File: src/rtl/mountaincar_pkg.sv
`default_nettype none
// ----------------------------------------------------------------------------
// mountaincar_pkg: shared action codes, FSM states and start-position ROM.
// Rev 1.0
// ----------------------------------------------------------------------------
package mountaincar_pkg;

  localparam logic [1:0] ACT_LEFT  = 2'd0;
  localparam logic [1:0] ACT_NONE  = 2'd1;
  localparam logic [1:0] ACT_RIGHT = 2'd2;

  localparam logic [31:0] FP32_ZERO = 32'h0000_0000;

  typedef enum logic [2:0] {
    ST_INIT = 3'd0,
    ST_OBS  = 3'd1,
    ST_ACT  = 3'd2,
    ST_CORE = 3'd3,
    ST_ERR  = 3'd4
  } state_e;

  // Entry i = -0.6 + i*(0.2/15), fp32 round-to-nearest; listed from index 15 down to 0.
  localparam logic [15:0][31:0] START_ROM = {
    32'hBECCCCCD, 32'hBED3A06D, 32'hBEDA740E, 32'hBEE147AE,
    32'hBEE81B4F, 32'hBEEEEEEF, 32'hBEF5C28F, 32'hBEFC9630,
    32'hBF01B4E8, 32'hBF051EB8, 32'hBF088889, 32'hBF0BF259,
    32'hBF0F5C29, 32'hBF12C5F9, 32'hBF162FC9, 32'hBF19999A
  };

endpackage
`default_nettype wire

File: src/rtl/mc_start_lfsr.sv
`default_nettype none
// ----------------------------------------------------------------------------
// mc_start_lfsr: free-running 16-bit Galois LFSR selecting a start position.
// Rev 1.0
// ----------------------------------------------------------------------------
module mc_start_lfsr
  import mountaincar_pkg::*;
(
  input  logic        i_clk,
  input  logic        i_rst_n,
  output logic [31:0] o_start_pos
);

  logic [15:0] lfsr_q;
  logic [15:0] lfsr_d;

  // Right-shifting Galois form of x^16 + x^14 + x^13 + x^11 + 1
  always_comb begin
    lfsr_d = {1'b0, lfsr_q[15:1]} ^ (lfsr_q[0] ? 16'hB400 : 16'h0000);
  end

  always_ff @(posedge i_clk or negedge i_rst_n) begin
    if (!i_rst_n) begin
      lfsr_q <= 16'hACE1;
    end else begin
      lfsr_q <= lfsr_d;
    end
  end

  assign o_start_pos = START_ROM[lfsr_q[3:0]];

endmodule
`default_nettype wire

File: src/rtl/mountaincar_episode_ctrl.sv
`default_nettype none
// ----------------------------------------------------------------------------
// mountaincar_episode_ctrl: episode sequencer around the MountainCar core.
// Rev 1.0 -- random start positions selectable with MC_RANDOM_START_EN.
// ----------------------------------------------------------------------------
module mountaincar_episode_ctrl
  import mountaincar_pkg::*;
#(
  parameter int                POS_WL       = 32,
  parameter int                VEL_WL       = 32,
  parameter int                ACT_WL       = 2,
  parameter int                MAX_STEPS    = 200,
  parameter int                CORE_TIMEOUT = 1023,
  parameter logic [POS_WL-1:0] INIT_POS     = 32'hBF000000
) (
  input  logic              i_clk,
  input  logic              i_rst_n,
  output logic              o_obs_valid,
  input  logic              i_obs_ready,
  output logic [POS_WL-1:0] o_obs_pos,
  output logic [VEL_WL-1:0] o_obs_vel,
  output logic              o_obs_done,
  output logic              o_obs_trunc,
  input  logic              i_act_valid,
  output logic              o_act_ready,
  input  logic [ACT_WL-1:0] i_act,
  output logic              o_core_ena,
  output logic [POS_WL-1:0] o_core_pos,
  output logic [VEL_WL-1:0] o_core_vel,
  output logic [ACT_WL-1:0] o_core_act,
  input  logic [POS_WL-1:0] i_core_pos,
  input  logic [VEL_WL-1:0] i_core_vel,
  input  logic              i_core_done,
  input  logic              i_core_valid,
  output logic [7:0]        o_step_cnt,
  output logic [15:0]       o_ep_cnt,
  output logic              o_err
);

  localparam int TMO_W = $clog2(CORE_TIMEOUT + 1);

  logic [POS_WL-1:0] w_start_pos;

`ifdef MC_RANDOM_START_EN
  logic [31:0] w_rom_pos;

  mc_start_lfsr u_start_lfsr (
    .i_clk       (i_clk),
    .i_rst_n     (i_rst_n),
    .o_start_pos (w_rom_pos)
  );

  assign w_start_pos = POS_WL'(w_rom_pos);
`else
  assign w_start_pos = INIT_POS;
`endif

  state_e            state_q, state_d;
  logic [POS_WL-1:0] pos_q, pos_d;
  logic [VEL_WL-1:0] vel_q, vel_d;
  logic [ACT_WL-1:0] act_q, act_d;
  logic [7:0]        step_cnt_q, step_cnt_d;
  logic [15:0]       ep_cnt_q, ep_cnt_d;
  logic              done_q, done_d;
  logic              trunc_q, trunc_d;
  logic              err_q, err_d;
  logic [TMO_W-1:0]  tmo_q, tmo_d;
  logic [7:0]        w_step_inc;

  assign w_step_inc = step_cnt_q + 8'd1;

  always_comb begin
    state_d     = state_q;
    pos_d       = pos_q;
    vel_d       = vel_q;
    act_d       = act_q;
    step_cnt_d  = step_cnt_q;
    ep_cnt_d    = ep_cnt_q;
    done_d      = done_q;
    trunc_d     = trunc_q;
    err_d       = err_q;
    tmo_d       = tmo_q;
    o_obs_valid = 1'b0;
    o_act_ready = 1'b0;
    o_core_ena  = 1'b0;

    case (state_q)
      ST_INIT: begin
        pos_d      = w_start_pos;
        vel_d      = VEL_WL'(FP32_ZERO);
        step_cnt_d = 8'd0;
        done_d     = 1'b0;
        trunc_d    = 1'b0;
        state_d    = ST_OBS;
      end
      ST_OBS: begin
        o_obs_valid = 1'b1;
        if (i_obs_ready) begin
          if (done_q || trunc_q) begin
            ep_cnt_d = ep_cnt_q + 16'd1;
            state_d  = ST_INIT;
          end else begin
            state_d = ST_ACT;
          end
        end
      end
      ST_ACT: begin
        o_act_ready = 1'b1;
        if (i_act_valid) begin
          // The all-ones code is undefined and is treated as "no push"
          act_d   = (i_act == {ACT_WL{1'b1}}) ? ACT_WL'(ACT_NONE) : i_act;
          tmo_d   = '0;
          state_d = ST_CORE;
        end
      end
      ST_CORE: begin
        o_core_ena = 1'b1;
        if (i_core_valid) begin
          pos_d      = i_core_pos;
          vel_d      = i_core_vel;
          step_cnt_d = w_step_inc;
          done_d     = i_core_done;
          trunc_d    = (w_step_inc == 8'(MAX_STEPS)) && !i_core_done;
          state_d    = ST_OBS;
        end else if (tmo_q == TMO_W'(CORE_TIMEOUT - 1)) begin
          err_d   = 1'b1;
          state_d = ST_ERR;
        end else begin
          tmo_d = tmo_q + 1'b1;
        end
      end
      ST_ERR: begin
        state_d = ST_ERR;
      end
      default: begin
        state_d = ST_INIT;
      end
    endcase
  end

  always_ff @(posedge i_clk or negedge i_rst_n) begin
    if (!i_rst_n) begin
      state_q    <= ST_INIT;
      pos_q      <= '0;
      vel_q      <= '0;
      act_q      <= '0;
      step_cnt_q <= 8'd0;
      ep_cnt_q   <= 16'd0;
      done_q     <= 1'b0;
      trunc_q    <= 1'b0;
      err_q      <= 1'b0;
      tmo_q      <= '0;
    end else begin
      state_q    <= state_d;
      pos_q      <= pos_d;
      vel_q      <= vel_d;
      act_q      <= act_d;
      step_cnt_q <= step_cnt_d;
      ep_cnt_q   <= ep_cnt_d;
      done_q     <= done_d;
      trunc_q    <= trunc_d;
      err_q      <= err_d;
      tmo_q      <= tmo_d;
    end
  end

  assign o_obs_pos   = pos_q;
  assign o_obs_vel   = vel_q;
  assign o_obs_done  = done_q;
  assign o_obs_trunc = trunc_q;
  assign o_core_pos  = pos_q;
  assign o_core_vel  = vel_q;
  assign o_core_act  = act_q;
  assign o_step_cnt  = step_cnt_q;
  assign o_ep_cnt    = ep_cnt_q;
  assign o_err       = err_q;

endmodule
`default_nettype wire

File: config.mk
export PLATFORM = ihp-sg13g2
export DESIGN_NAME = mountaincar_episode_ctrl
export DESIGN_NICKNAME = d
export VERILOG_FILES = /design/src/rtl/mountaincar_pkg.sv /design/src/rtl/mc_start_lfsr.sv /design/src/rtl/mountaincar_episode_ctrl.sv
export SDC_FILE = /design/constraint.sdc
export NUM_CORES = 1
export LEC_CHECK = 0
export ABC_AREA = 1
export BUFFER_PORTS_ARGS = -buffer_cell sg13g2_buf_2
export CORE_MARGIN = 20
export CORE_UTILIZATION = 30
export CTS_CLUSTER_DIAMETER = 100
export CTS_CLUSTER_SIZE = 4
export DETAILED_ROUTE_END_ITERATION = 8
export PLACE_DENSITY_LB_ADDON = 0.15
export SYNTH_ARGS = -nofsm -noshare
export SYNTH_HDL_FRONTEND = slang
export SYNTH_SLANG_ARGS = --single-unit
File: constraint.sdc
create_clock -name i_clk -period 1.75 [get_ports i_clk]
set_clock_uncertainty 0.05 [all_clocks]
set_input_delay 0 -clock i_clk [delete_from_list [all_inputs] [get_ports i_clk]]
set_output_delay 0 -clock i_clk [all_outputs]
set_load 0.03 [all_outputs]
==> flow_metrics.env, run 1 <==
export IMPL_status="complete, but fails checks"
export IMPL_violations="max-fanout violations"
export IMPL_taps=0
export IMPL_reg2reg_from="o_ep_cnt[0]"
export IMPL_route_detailed_wl_per_inst_um=27.23
export IMPL_crit_start="o_ep_cnt[0]"
export IMPL_synth_area_mm2=0.008811
export IMPL_maxSlewHeadroom_pct=90.17
export IMPL_root_buffer="buf_8"
export IMPL_netlist_area_leader_share_pct=58.94
export IMPL_ys_ff_latch=106
export IMPL_r2r_end="o_ep_cnt[15]"
export IMPL_final_period_utilization_pct=90.54
export IMPL_setup_violations=0
export IMPL_numClockSinks=106
export IMPL_drtIter0Drc=218
export IMPL_power_switching_mw=3.123
export IMPL_startpoint_type="flip-flop"
export IMPL_cts_buffers=17
export IMPL_synthCells=562
export IMPL_ys_warn_count=1
export IMPL_grt_max_degree=17
export IMPL_diodes=0
export IMPL_path_clk_slew_ns=0.03
export IMPL_peakVddDrop_uv=10480
export IMPL_hpwl_um=18340
export IMPL_ant_nets=0
export IMPL_reg2reg_depth=8
export IMPL_metal2_length_um=12550
export IMPL_drcViolationCount=0
export IMPL_cp_endpoint="o_ep_cnt[15]"
export IMPL_first_global_vias=4792
export IMPL_finalInstanceArea_mm2=0.01273
export IMPL_worstPathRequired_ns=1.89
export IMPL_crit_type="flip-flop to flip-flop"
export IMPL_floorplan_initialDensity_pct=31.00
export IMPL_clkPwrFrac_pct=21.7
export IMPL_clockBufferDepth=2
export IMPL_dieArea_mm2=0.04468
export IMPL_fmax_ghz=0.6312
export IMPL_rows=44
export IMPL_synth_area_leader_cell="dfrbpq_1"
export IMPL_port_buffers=231
export IMPL_slew_violations=0
export IMPL_coreArea_mm2=0.02842
export IMPL_final_nets=932
export IMPL_wl_metal3_um=10650
export IMPL_antenna_found_initial=0
export IMPL_synth_nets=634
export IMPL_syn_avg_cell_area_um2=15.68
export IMPL_hold_path_class="input pin to flip-flop"
export IMPL_period_needed_ns=1.584
export IMPL_synth_area_leaders="dfrbpq_1 59%, o21ai_1 8.9%, buf_1 7.0%, nand3_1 6.8%, inv_1 6.5%"
export IMPL_seq_power_share_pct=44.7
export IMPL_maxCapViolCount=0
export IMPL_layout_common_cells="237 x buf_2, 112 x inv_1, 106 x dfrbpq_1"
export IMPL_gp_congestion=0.6092
export IMPL_seq_area_frac_synth_pct=58.94
export IMPL_io_pin_count=232
export IMPL_grt_pass1_wl_um=35010
export IMPL_grt_setup_unrepaired="false"
export IMPL_drive_gt1_share_pct=30.21
export IMPL_power_density_mw_per_mm2=758.1
export IMPL_cts_resized=0
export IMPL_cp_arrival_ns=1.72
export IMPL_die_x_um=211.4
export IMPL_r2r_setup_slack_ns=0.17
export IMPL_final_hold_violation_count=0
export IMPL_track_usage_pct=7.002
export IMPL_fin_setup_tns_ns=0
export IMPL_worst_pin_slew_ns=0.2465
export IMPL_leakagePower_nw=1077
export IMPL_viasPerCell=5.223
export IMPL_yosysUniqueCellTypes=21
export IMPL_grt_overflow_total=0
export IMPL_internal_power_mw=6.524
export IMPL_die_h_um=211.4
export IMPL_endpoint_kind="flip-flop"
export IMPL_area_growth_pct=44.44
export IMPL_crit_fanout=6
export IMPL_final_common_cell="buf_2"
export IMPL_tritoncts="built"
export IMPL_drv_fanout=1
export IMPL_vias=4513
export IMPL_clk_latency_ns=0.30
export IMPL_pwr_share_comb_pct=33.7
export IMPL_post_route_util_pct=44.78
export IMPL_switching_share_pct=32.37
export IMPL_htree_levels=4
export IMPL_dr_wl_metal4_um=324
export IMPL_dr_pass1_iters=5
export IMPL_place_area_mm2=0.01075
export IMPL_routed_wl_um=23530
==> stage by stage <==
step / hold slack [ns] / total power [mW] / setup WS (ns) / cells
finish: 0.1879 / 9.648 / 0.1656 / 864
global route: 0.1713 / 10.17 / 0.005088 / 864
CTS: 0.1613 / 9.748 / 0.1639 / 864
detailed placement: 0.1222 / 7.494 / 0.1780 / 768
global placement: 0.1190 / 7.454 / 0.2522 / 768
floorplan: 0.03137 / 6.263 / 0.2209 / 562
==> how the worst min path moves through the flow <==
stage	cells after the start	start	slack [ns]	endpoint
2_1_floorplan	1	i_core_valid	0.03	o_err
3_3_place_gp	3	i_core_pos[10]	0.12	o_core_pos[10]
3_5_place_dp	3	i_core_pos[19]	0.12	o_core_pos[19]
4_1_cts	4	i_core_vel[31]	0.16	o_core_vel[31]
5_1_grt	3	i_core_valid	0.17	o_err
6_report	3	i_core_valid	0.19	o_err
==> synthesized netlist by cell type <==
cell      number
nor2b_1        3
nand3_1       66
dfrbpq_1     106
buf_1         85
nand2_2        1
a21o_1         2
xnor2_1        7
nor3_2         3
o21ai_1       86
xor2_1         3
inv_1        106
nor2_2         1
nor3_1         9
nand3b_1       1
nand4_1        8
and2_1         1
nor2_1        27
inv_4          1
nor4_1         1
a21oi_1       23
nand2_1       22
==> per-layer routing <==
metal	vias to the layer above	global-route usage (%)	part of all wire [%]
Metal5	-	0	0.017
Metal4	2	0.1781	1.4
Metal3	50	11.27	45
Metal2	2031	17.23	53
Metal1	2430	-	-
==> cells by family after synthesis <==
group | Yosys count | share of synthesized area (%)
buffers and inverters | 192 | 13.67
XOR/XNOR | 10 | 1.647
AO/OA/AOI/OAI | 111 | 11.51
AND/OR/NAND/NOR | 143 | 14.23
flip-flops | 106 | 58.94
==> worst max-delay path, cell delays in order, from the launching register on <==
cell      delay, ns
dfrbpq_1       0.24
nand2_1        0.07
nor3_1         0.10
nand4_1        0.16
nor3_2         0.17
nand3_1        0.23
nor3_2         0.21
nand3_1        0.14
xnor2_1        0.11
==> power groups by stage <==
stage	sequential, mW	clock [mW]	combinational (mW)
finish	4.31	2.09	3.25
global route	4.36	2.23	3.58
CTS	4.32	2.15	3.28
detailed placement	4.34	0	3.15
global placement	4.33	0	3.13
floorplan	4.66	0	1.60
==> registers in the layout (all words and copies together) (netlist names) <==
| register | count |
|---|---|
| o_core_act | 2 |
| o_core_pos | 32 |
| o_core_vel | 32 |
| o_ep_cnt | 16 |
| o_err | 1 |
| o_obs_done | 1 |
| o_obs_trunc | 1 |
| o_step_cnt | 8 |
| state_q | 3 |
| tmo_q | 10 |
==> timing repair <==
item | 4_1_cts | 5_1_grt
hold buffers | 73 | 0
hold endpoints to repair | 79 | 0
setup buffers | 0 | 0
==> cell type report <==
class | count | area (µm²)
clock buffers | 17 | 749.3
clock inverters | 6 | 32.66
fillers | 1691 | 15690
inverters | 107 | 587.9
multi-input cells | 264 | 2413
flip-flops and latches | 106 | 5193
repair buffers | 364 | 3750
No activity file was read; power rests on OpenSTA's default activity.
==> run 2: changes to the inputs <==
Settings changed: GPL_TIMING_DRIVEN set to 0.
==> run 2 against run 1 <==
Against the previous run: the run still ends with max-fanout violations unresolved; routed wire length is 9.8% higher; global-route usage up 0.62 points; combinational power increased by 8.0%; cell count grew 7.8%; die area did not move; fmax grew 1.1%; worst setup slack gained 0.017 ns; cell area increased by 3.7%; via count increased by 8.6%; sequential share of layout area fell by 1.5 points; clock power barely moved; hold slack worse by 0.016 ns; highest routed layer unchanged.
==> flow_metrics.env, run 2 (synthesis gave the netlist of run 1 again) <==
export IMPL_status="complete, but fails checks"
export IMPL_violations="max-fanout violations"
export IMPL_path_clk_slew_ns=0.03
export IMPL_maxCapViolCount=0
export IMPL_die_x_um=211.4
export IMPL_first_global_vias=5072
export IMPL_crit_type="flip-flop to flip-flop"
export IMPL_hpwl_um=19920
export IMPL_dieArea_mm2=0.04468
export IMPL_worst_pin_slew_ns=0.2916
export IMPL_power_switching_mw=3.324
export IMPL_antenna_found_initial=0
export IMPL_dpl_worst_slack_ns=-0.1849
export IMPL_final_common_cell="buf_2"
export IMPL_port_buffers=231
export IMPL_dr_pass1_iters=4
export IMPL_endpoint_kind="flip-flop"
export IMPL_switching_share_pct=33.53
export IMPL_grt_pass1_wl_um=37680
export IMPL_final_hold_violation_count=0
export IMPL_routed_wl_um=25840
export IMPL_root_buffer="buf_8"
export IMPL_final_period_utilization_pct=89.55
export IMPL_gr_max_usage_layer="Metal2"
export IMPL_setup_violations=0
export IMPL_fmax_ghz=0.6381
export IMPL_cp_arrival_ns=1.69
export IMPL_gr_usage_metal3_pct=12.06
export IMPL_final_nets=999
export IMPL_grt_overflow_total=0
export IMPL_grtUsagemetal4_pct=0.08906
export IMPL_io_pin_count=232
export IMPL_numClockSinks=106
export IMPL_tritoncts="built"
export IMPL_use_metal2_pct=19.12
export IMPL_reg2reg_depth=11
export IMPL_finalWorstSetupSlack_ns=0.1829
export IMPL_hold_path_class="input pin to asynchronous set/reset pin"
export IMPL_ant_nets=0
export IMPL_htree_levels=4
export IMPL_drive_gt1_share_pct=28.25
export IMPL_drtIter0Drc=223
export IMPL_clk_latency_ns=0.30
export IMPL_post_route_util_pct=46.43
export IMPL_period_needed_ns=1.567
export IMPL_diodes=0
export IMPL_peakVddDrop_uv=6604
export IMPL_whs_ns=0.1722
export IMPL_startpoint_type="flip-flop"
export IMPL_route_detailed_wl_per_inst_um=27.75
export IMPL_power_density_mw_per_mm2=751.3
export IMPL_cts_buffers=17
export IMPL_clockBufferDepth=2
export IMPL_leakagePower_nw=1047
export IMPL_die_h_um=211.4
export IMPL_vias=4902
export IMPL_worstPathRequired_ns=1.88
export IMPL_r2r_end="o_core_pos[15]"
export IMPL_area_growth_pct=49.77
export IMPL_reg2reg_from="state_q[1]"
export IMPL_internal_power_mw=6.589
export IMPL_floorplan_initialDensity_pct=31.00
export IMPL_fillerInstances=1683
export IMPL_rows=44
export IMPL_grt_max_degree=17
export IMPL_pwr_share_comb_pct=35.4
export IMPL_crit_fanout=8
export IMPL_coreArea_mm2=0.02842
export IMPL_viasPerCell=5.265
export IMPL_grt_setup_unrepaired="false"
export IMPL_clkPwrFrac_pct=21.2
export IMPL_drv_fanout=1
export IMPL_drcViolationCount=0
export IMPL_r2r_setup_slack_ns=0.18
export IMPL_seq_power_share_pct=43.4
export IMPL_taps=0
export IMPL_layout_common_cells="235 x buf_2, 124 x buf_1, 110 x inv_1"
export IMPL_gp_congestion=0.6056
export IMPL_track_usage_pct=7.619
export IMPL_maxSlewHeadroom_pct=88.37
export IMPL_slew_violations=0
[run 2: cell types whose count changed in the layout (fill, tap and decap cells not counted)]
| cell | before | now |
|---|---|---|
| buf_1 | 53 | 124 |
| buf_2 | 237 | 235 |
| dlygate4sd3_1 | 73 | 71 |
| inv_1 | 112 | 110 |
| nand2_1 | 22 | 20 |
| nand2_2 | 1 | 3 |
| buf_4 | 0 | 1 |
| buf_8 | 2 | 1 |
| inv_2 | 0 | 1 |
| inv_4 | 1 | 2 |
[run 2: power groups by stage]
| stage | Clock (mW) | Combinational, mW | Sequential, mW |
|---|---|---|---|
| floorplan | 0 | 1.60 | 4.66 |
| detailed placement | 0 | 3.42 | 4.33 |
| CTS | 2.15 | 3.53 | 4.30 |
| finish | 2.10 | 3.51 | 4.30 |
| global route | 2.24 | 3.86 | 4.35 |
| global placement | 0 | 3.17 | 4.32 |
[run 2: how the worst max path moves through the flow]
stage	from	end	slack, ns	depth (start not counted)
floorplan	state_q[1]	o_ep_cnt[15]	0.22	9
global placement	i_rst_n	o_core_pos[12]	0.08	1
detailed placement	state_q[1]	o_core_vel[9]	-0.18	11
CTS	state_q[1]	o_core_pos[10]	0.001	11
global route	state_q[1]	o_core_pos[15]	0.01	11
finish	state_q[1]	o_core_pos[15]	0.18	11
[run 2: through the flow]
step           power, mW  area, µm²  TNS [ns]  std cells
6_report           9.915      13200         0        931
5_1_grt            10.45      13200         0        931
4_1_cts            9.981      13150         0        928
3_5_place_dp       7.743      11200    -6.688        834
3_3_place_gp       7.496      10910         0        793
2_1_floorplan      6.263       8811         0        562
[run 2: repair_timing]
| action | CTS | global route |
|---|---|---|
| setup buffers | 0 | 3 |
| resized for setup | 3 | 6 |
| pin swaps | 0 | 2 |
| hold buffers | 71 | 0 |
| gates cloned | 0 | 0 |
| hold endpoints to repair | 78 | 0 |
| endpoints found under the setup margin | 48 | 67 |
[run 2: critical path, cell delays in order, from the launching register on]
cell and delay [ns]:
dfrbpq_1 0.23, inv_4 0.05, nand2_2 0.05, nand3_1 0.10, inv_1 0.06, nand2_2 0.12, inv_4 0.09, buf_1 0.13
buf_2 0.15, buf_1 0.13, buf_1 0.20, o21ai_1 0.10
[run 2: per-layer routing]
layer | vias to the layer above | routed length (µm)
Metal1 | 2560 | -
Metal2 | 2265 | 13730
Metal3 | 75 | 11690
Metal4 | 2 | 421
Metal5 | - | 1
[run 2: layout make-up]
| cell class | instances | area (µm²) | share of cell area, % |
|---|---|---|---|
| Inverter | 107 | 595.1 | 4.510 |
| Buffer | 85 | 616.9 | 4.675 |
| Timing Repair Buffer | 346 | 3589 | 27.20 |
| Sequential cell | 106 | 5193 | 39.35 |
| Clock buffer | 17 | 749.3 | 5.679 |
| Clock inverter | 6 | 32.66 | 0.2475 |
| Multi-Input combinational cell | 264 | 2420 | 18.34 |
